$ cat src/rtl/svc_soc_uart_rx_reg.sv
// UART 8N1 receiver with a receive FIFO and data/status registers on the SOC I/O bus.
// State table:
//   S_IDLE  | line idle high, waiting for a synchronized falling edge
//   S_START | counting to the start-bit centre, rejecting glitches
//   S_DATA  | sampling 8 data bits at bit centres, LSB first
//   S_STOP  | sampling the stop bit; high pushes the byte, low flags ferr
//   S_BREAK | line held low after a framing error, waiting for high
module svc_soc_uart_rx_reg #(
  parameter int          CLOCK_FREQ = 100_000_000,
  parameter int          BAUD_RATE  = 115_200,
  parameter int          FIFO_DEPTH = 16,
  parameter logic [31:0] BASE_ADDR  = 32'h8000_0100
) (
  input  logic        clk,
  input  logic        rst_n,
  input  logic        io_ren,
  input  logic [31:0] io_raddr,
  output logic [31:0] io_rdata,
  input  logic        io_wen,
  input  logic [31:0] io_waddr,
  input  logic [31:0] io_wdata,
  input  logic [3:0]  io_wstrb,
  input  logic        urx_pin,
  output logic        rx_irq
);

  localparam int CPB  = CLOCK_FREQ / BAUD_RATE;
  localparam int HALF = CPB / 2;
  localparam int CW   = (CPB > 1) ? $clog2(CPB) : 1;
  localparam int AW   = (FIFO_DEPTH > 1) ? $clog2(FIFO_DEPTH) : 1;

  localparam logic [CW-1:0] CNT_BIT  = CW'(CPB - 1);
  localparam logic [CW-1:0] CNT_HALF = CW'(HALF - 1);
  localparam logic [AW:0]   DEPTH_V  = (AW + 1)'(FIFO_DEPTH);
  localparam logic [31:0]   ADDR_DATA   = BASE_ADDR;
  localparam logic [31:0]   ADDR_STATUS = BASE_ADDR + 32'd4;

  generate
    if (CPB < 4) begin : g_cpb_check
      $error("svc_soc_uart_rx_reg: CLOCK_FREQ/BAUD_RATE must be at least 4");
    end
    if (FIFO_DEPTH < 2 || FIFO_DEPTH > 128 || (FIFO_DEPTH & (FIFO_DEPTH - 1)) != 0) begin : g_depth_check
      $error("svc_soc_uart_rx_reg: FIFO_DEPTH must be a power of two in 2..128");
    end
  endgenerate

  typedef enum logic [2:0] {
    S_IDLE  = 3'd0,
    S_START = 3'd1,
    S_DATA  = 3'd2,
    S_STOP  = 3'd3,
    S_BREAK = 3'd4
  } state_t;

  logic          r_sync1;
  logic          r_sync2;
  logic          w_rx;

  state_t        r_state;
  state_t        w_state_nxt;
  logic [CW-1:0] r_cnt;
  logic [CW-1:0] w_cnt_nxt;
  logic [2:0]    r_bit;
  logic [2:0]    w_bit_nxt;
  logic [7:0]    r_shift;
  logic [7:0]    w_shift_nxt;
  logic          w_push_req;
  logic          w_ferr_set;

  logic [7:0]    r_mem [FIFO_DEPTH];
  logic [AW:0]   r_wptr;
  logic [AW:0]   r_rptr;
  logic [AW:0]   w_count;
  logic [7:0]    w_count8;
  logic          w_empty;
  logic          w_full;
  logic [7:0]    w_head;
  logic          w_push;
  logic          w_pop;
  logic          w_ovf_set;

  logic          r_ovf;
  logic          r_ferr;
  logic          w_wr_data;
  logic          w_wr_status;
  logic [31:0]   w_rdata_nxt;
  logic          w_unused;

  always_ff @(posedge clk or negedge rst_n) begin
    if (!rst_n) begin
      r_sync1 <= 1'b1;
      r_sync2 <= 1'b1;
    end else begin
      r_sync1 <= urx_pin;
      r_sync2 <= r_sync1;
    end
  end

  assign w_rx = r_sync2;

  always_ff @(posedge clk or negedge rst_n) begin
    if (!rst_n) begin
      r_state <= S_IDLE;
      r_cnt   <= '0;
      r_bit   <= '0;
      r_shift <= '0;
    end else begin
      r_state <= w_state_nxt;
      r_cnt   <= w_cnt_nxt;
      r_bit   <= w_bit_nxt;
      r_shift <= w_shift_nxt;
    end
  end

  // Every path into S_IDLE leaves the line high, so a low level seen in IDLE is the falling edge.
  always_comb begin
    w_state_nxt = r_state;
    w_cnt_nxt   = r_cnt;
    w_bit_nxt   = r_bit;
    w_shift_nxt = r_shift;
    w_push_req  = 1'b0;
    w_ferr_set  = 1'b0;
    case (r_state)
      S_IDLE: begin
        if (!w_rx) begin
          w_state_nxt = S_START;
          w_cnt_nxt   = CNT_HALF;
        end
      end
      S_START: begin
        if (r_cnt == '0) begin
          if (!w_rx) begin
            w_state_nxt = S_DATA;
            w_cnt_nxt   = CNT_BIT;
            w_bit_nxt   = 3'd0;
          end else begin
            w_state_nxt = S_IDLE;
          end
        end else begin
          w_cnt_nxt = r_cnt - 1'b1;
        end
      end
      S_DATA: begin
        if (r_cnt == '0) begin
          w_shift_nxt = {w_rx, r_shift[7:1]};
          w_cnt_nxt   = CNT_BIT;
          if (r_bit == 3'd7) begin
            w_state_nxt = S_STOP;
          end else begin
            w_bit_nxt = r_bit + 3'd1;
          end
        end else begin
          w_cnt_nxt = r_cnt - 1'b1;
        end
      end
      S_STOP: begin
        if (r_cnt == '0) begin
          if (w_rx) begin
            w_push_req  = 1'b1;
            w_state_nxt = S_IDLE;
          end else begin
            w_ferr_set  = 1'b1;
            w_state_nxt = S_BREAK;
          end
        end else begin
          w_cnt_nxt = r_cnt - 1'b1;
        end
      end
      S_BREAK: begin
        if (w_rx) begin
          w_state_nxt = S_IDLE;
        end
      end
      default: begin
        w_state_nxt = S_IDLE;
      end
    endcase
  end

  assign w_wr_data   = io_wen && io_wstrb[0] && (io_waddr == ADDR_DATA);
  assign w_wr_status = io_wen && io_wstrb[0] && (io_waddr == ADDR_STATUS);

  assign w_count   = r_wptr - r_rptr;
  assign w_count8  = 8'(w_count);
  assign w_empty   = (r_wptr == r_rptr);
  assign w_full    = (w_count == DEPTH_V);
  assign w_head    = r_mem[r_rptr[AW-1:0]];
  assign w_pop     = w_wr_data && !w_empty;
  // A pop in the same cycle frees the slot, so a push onto a full FIFO still lands.
  assign w_push    = w_push_req && (!w_full || w_pop);
  assign w_ovf_set = w_push_req && w_full && !w_pop;

  always_ff @(posedge clk) begin
    if (w_push) begin
      r_mem[r_wptr[AW-1:0]] <= r_shift;
    end
  end

  always_ff @(posedge clk or negedge rst_n) begin
    if (!rst_n) begin
      r_wptr <= '0;
      r_rptr <= '0;
    end else begin
      if (w_push) begin
        r_wptr <= r_wptr + 1'b1;
      end
      if (w_pop) begin
        r_rptr <= r_rptr + 1'b1;
      end
    end
  end

  always_ff @(posedge clk or negedge rst_n) begin
    if (!rst_n) begin
      r_ovf  <= 1'b0;
      r_ferr <= 1'b0;
    end else begin
      if (w_ovf_set) begin
        r_ovf <= 1'b1;
      end else if (w_wr_status && io_wdata[2]) begin
        r_ovf <= 1'b0;
      end
      if (w_ferr_set) begin
        r_ferr <= 1'b1;
      end else if (w_wr_status && io_wdata[3]) begin
        r_ferr <= 1'b0;
      end
    end
  end

  always_comb begin
    w_rdata_nxt = '0;
    if (io_ren) begin
      if (io_raddr == ADDR_DATA) begin
        w_rdata_nxt = {23'd0, !w_empty, (w_empty ? 8'd0 : w_head)};
      end else if (io_raddr == ADDR_STATUS) begin
        w_rdata_nxt = {16'd0, w_count8, 4'd0, r_ferr, r_ovf, w_full, !w_empty};
      end
    end
  end

  always_ff @(posedge clk or negedge rst_n) begin
    if (!rst_n) begin
      io_rdata <= '0;
    end else begin
      io_rdata <= w_rdata_nxt;
    end
  end

  assign rx_irq = !w_empty;

  assign w_unused = &{1'b0, io_wstrb[3:1], io_wdata[31:4], io_wdata[1:0]};

endmodule

$ cat config.mk
export PLATFORM = asap7
export DESIGN_NAME = svc_soc_uart_rx_reg
export DESIGN_NICKNAME = d
export VERILOG_FILES = /design/src/rtl/svc_soc_uart_rx_reg.sv
export SDC_FILE = /design/constraint.sdc
export NUM_CORES = 1
export LEC_CHECK = 0
export BUFFER_PORTS_ARGS = -buffer_cell BUFx2_ASAP7_75t_R
export CAP_MARGIN = 5
export CORE_MARGIN = 1
export CORE_UTILIZATION = 45
export CORNER = TC
export DETAILED_ROUTE_END_ITERATION = 6
export PLACE_DENSITY = 0.66
export SETUP_SLACK_MARGIN = 30.0
export SYNTH_ARGS = -nofsm -noshare
export SYNTH_HDL_FRONTEND = slang
export SYNTH_SLANG_ARGS = --single-unit
$ cat constraint.sdc
# times in ps, capacitances in fF
create_clock -name clk -period 1020 [get_ports clk]
set_clock_uncertainty 5 [all_clocks]
set_input_delay 102 -clock clk [delete_from_list [all_inputs] [get_ports clk]]
set_output_delay 102 -clock clk [all_outputs]
set_load 5 [all_outputs]
==> impl_results.md <==
- Most Used Layer, Global Route: M2
- DR WL/cell: approximately 2.2 µm
- Drt via density: approximately 7.4
- CP Cell Sequence: BUFx3 > INVx1 > NAND2x1 > FAx1 > OR2x2 > AO221x1 > AND3x1 > OR2x2 > NAND3x1 > AND4x1 > AOI21x1
- Most common cell after layout, fill and taps aside: AND2x2
- Distinct cell type count after synthesis: 35
- RSZ-0062 raised after global routing: false
- Fin. Hold Viols: 0
- Boundary Pins: 138
- Share of layout cells above drive strength 1: 0.328
- Via count: 9567
- Post-synth top area share: 0.269
- M2 Use GR: 0.223
- CTS tree: built
- Crit end category: flop
- Post-CTS setup buffers: 0
- Yosys top cell by area: DFFHQNx1
- Simple-gate share of the synthesized area: 0.253
- Starting Density: 0.459
- Leading post-synthesis cells by cell area: DFFHQNx1 (27%), DFFASRHQNx1 (14%), AOI21x1 (10%)
- # hold bufs at CTS: 0
- GR Util All Layers: 0.0903
- GR Util M4: 0.0193
- DIE HEIGHT: ~20 µm
- Wire length of the first global-routing pass: 4410 µm
- Register area: between 50 and 60 µm²
- Largest family of logic cells by synthesized area: simple AND/OR/NAND/NOR gates
- Setup CP Type: reg2reg
- Final min period: 554 ps
- Design area: 151 µm²
- Final period util: 0.543
- PortBufs: 85
- Peak VDD IR: 1210 µV
- Number of gates resized after CTS: 0
- Post-route DRC: 0
- Max incr delay on CP: 93 ps
- H-tree levels: 4
- Die Area: 383 µm²
- Most frequent cells in the layout: AND2x2 (132), DFFHQNx1 (128), AOI21x1 (123)
- Antenna cell count: 0
- Num Clock Sinks: between 150 and 200
- Syn Area/Cell: between 0.1 and 0.15 µm²
- Placed cells: ~1300
- Hold WS: around 8.7 ps
- Clock transition at the registers of the reported paths: about 20 ps
- Nets: 1263
- Pwr Density: 2560 nW/µm²
- Worst r2r path cells: 11
- Die width: ~20 µm
- Min-delay worst type: in2reg
- Sequential-to-total area share from yosys stat: 0.408
- 1st-iter DRT viols: ~220
- Setup crit start kind: flop
- Rel. slew slack: 0.163
- Later-pin clock latency in the skew report: 88 ps
- Final setup vio count: 0
- Critical Path RT: about 1100 ps
- Total congestion overflow: 0
- Crit Path Max Fanout: 43
- Adder-Cell Fraction of Synth Area: 0.00294
- Async set-or-reset flop fraction in the synthesized netlist: 0.285
- Post-synthesis compound-gate area fraction: 0.225
- Synthesized cell area: roughly 140 µm²
- Fin cells: between 1000 and 1500
- Leakage power: roughly 150 nW
- Layout area overhead: 9.10%
- Core Box Area: between 300 and 400 µm²
- Maxcap violations: 0
- Total negative slack: 0 ps
- Pin count of the biggest net entering global routing: 112
- Fillers: 1585
- First-pass DRT Iterations: 4
- Worst-case clock buffer depth: 2
- M3 usage: 0.171
- Final Max Slew Viols: 0
- Crit path DAT: between 600 and 700 ps
- Mapped Cells: approximately 1100
- Most used DFF post-synth: DFFHQNx1
- FMAX: between 1500 and 2000 MHz
- Multi-input gate area: between 60 and 70 µm²
- Clk root buf: BUFx4
- Register bit total from synthesis: ~180
- RD Place Congestion: 0.568
- CP most frequent cell: OR2x2
- Status: finished clean
- Final wirelength: roughly 2800 µm
- Placed Area: around 140 µm²
- CP max-delay cell: NAND3x1
- Slew @ Worst Pin: 268 ps
- Number of global-route vias before repair: between 8000 and 9000
- Worst hold path depth: 1
- CTS Buf Count: 17
- Yosys warnings: 1
- Dpl hpwl: a little under 2000 µm
- Std cell rows: 64
- Antenna Nets Post-Route: 0
- Post-synthesis xor/xnor area fraction: 0.0150
final cells by class:
cell class / count / area share
Timing Repair Buffer: 96 / 0.0523
Sequential cell: 179 / 0.374
Clock inverter: 10 / 0.00915
Tie cell: 70 / 0.0202
Tap cell: 128 / 0.0247
Clock buffer: 22 / 0.0322
Inverter: 111 / 0.0321
Multi-Input combinational cell: 681 / 0.455
report_power, final:
group | total (mW) | switching (mW) | internal (mW)
registers | 0.185 | 0.000160 | 0.185
clock network | 0.191 | 0.0842 | 0.106
logic | 0.0114 | 0.00705 | 0.00421
total | 0.387 | 0.0914 | 0.296
kinds of logic (layout without fill, tap and decap cells):
family,Yosys count,in the layout
buffers and inverters,221,239
flip-flops,179,179
XOR/XNOR,13,13
AO/OA/AOI/OAI,281,281
other,2,70
AND/OR/NAND/NOR,385,385
adder cells (fa/ha/maj),2,2
state kept, by name (all words and copies together) (netlist names):
| signal | count |
|---|---|
| r_ferr | 1 |
| r_bit | 3 |
| r_sync1 | 1 |
| r_wptr | 5 |
| io_rdata | 13 |
| r_cnt | 10 |
| r_shift | 8 |
| r_sync2 | 1 |
| r_ovf | 1 |
| r_rptr | 5 |
| r_mem | 128 |
| r_state | 3 |
metal layers:
layer	part of all wire	wire (µm)
M4	0.078	221
M6	0	0
M7	0	0
M3	0.47	1340
M2	0.41	1180
M5	0.039	110
final timing paths:
path                                start           to  slack [ps]
worst min register to register    r_sync1      r_sync2          41
worst max register to register  r_rptr[0]  r_mem[9][6]         466
worst min-delay path              urx_pin      r_sync1           9
min in group asynchronous           rst_n     r_cnt[4]          40
worst max-delay path            r_rptr[0]  r_mem[9][6]         466
max in group asynchronous           rst_n      r_sync2         863
per-stage QoR:
| step | utilization | total power [mW] | setup slack, ps |
|---|---|---|---|
| 5_1_grt | 0.501 | 0.395 | 448 |
| 4_1_cts | 0.498 | 0.389 | 473 |
| 3_5_place_dp | 0.477 | 0.203 | 485 |
| 2_1_floorplan | - | 0.198 | 574 |
| 6_report | 0.501 | 0.387 | 466 |
| 3_3_place_gp | 0.477 | 0.203 | 491 |
worst max-delay path, delay by kind of cell, from the launching register on:
kind | cells | cell delay (ps)
simple gates | 6 | 298
buf+inv | 2 | 84
flops | 1 | 55
compound gates | 2 | 47
fa+ha+maj | 1 | 32
cell usage after synthesis (23+ instances only):
library cell    n
DFFASRHQNx1    51
AND2x2        132
OA211x2        60
BUFx2          98
DFFHQNx1      128
AND3x1         28
INVx1         111
AND4x1         23
NAND2x1       103
OR3x1          38
AOI21x1       123
AO21x1         41
OA21x2         41
Note: power is estimated with default switching activity, not from simulation.
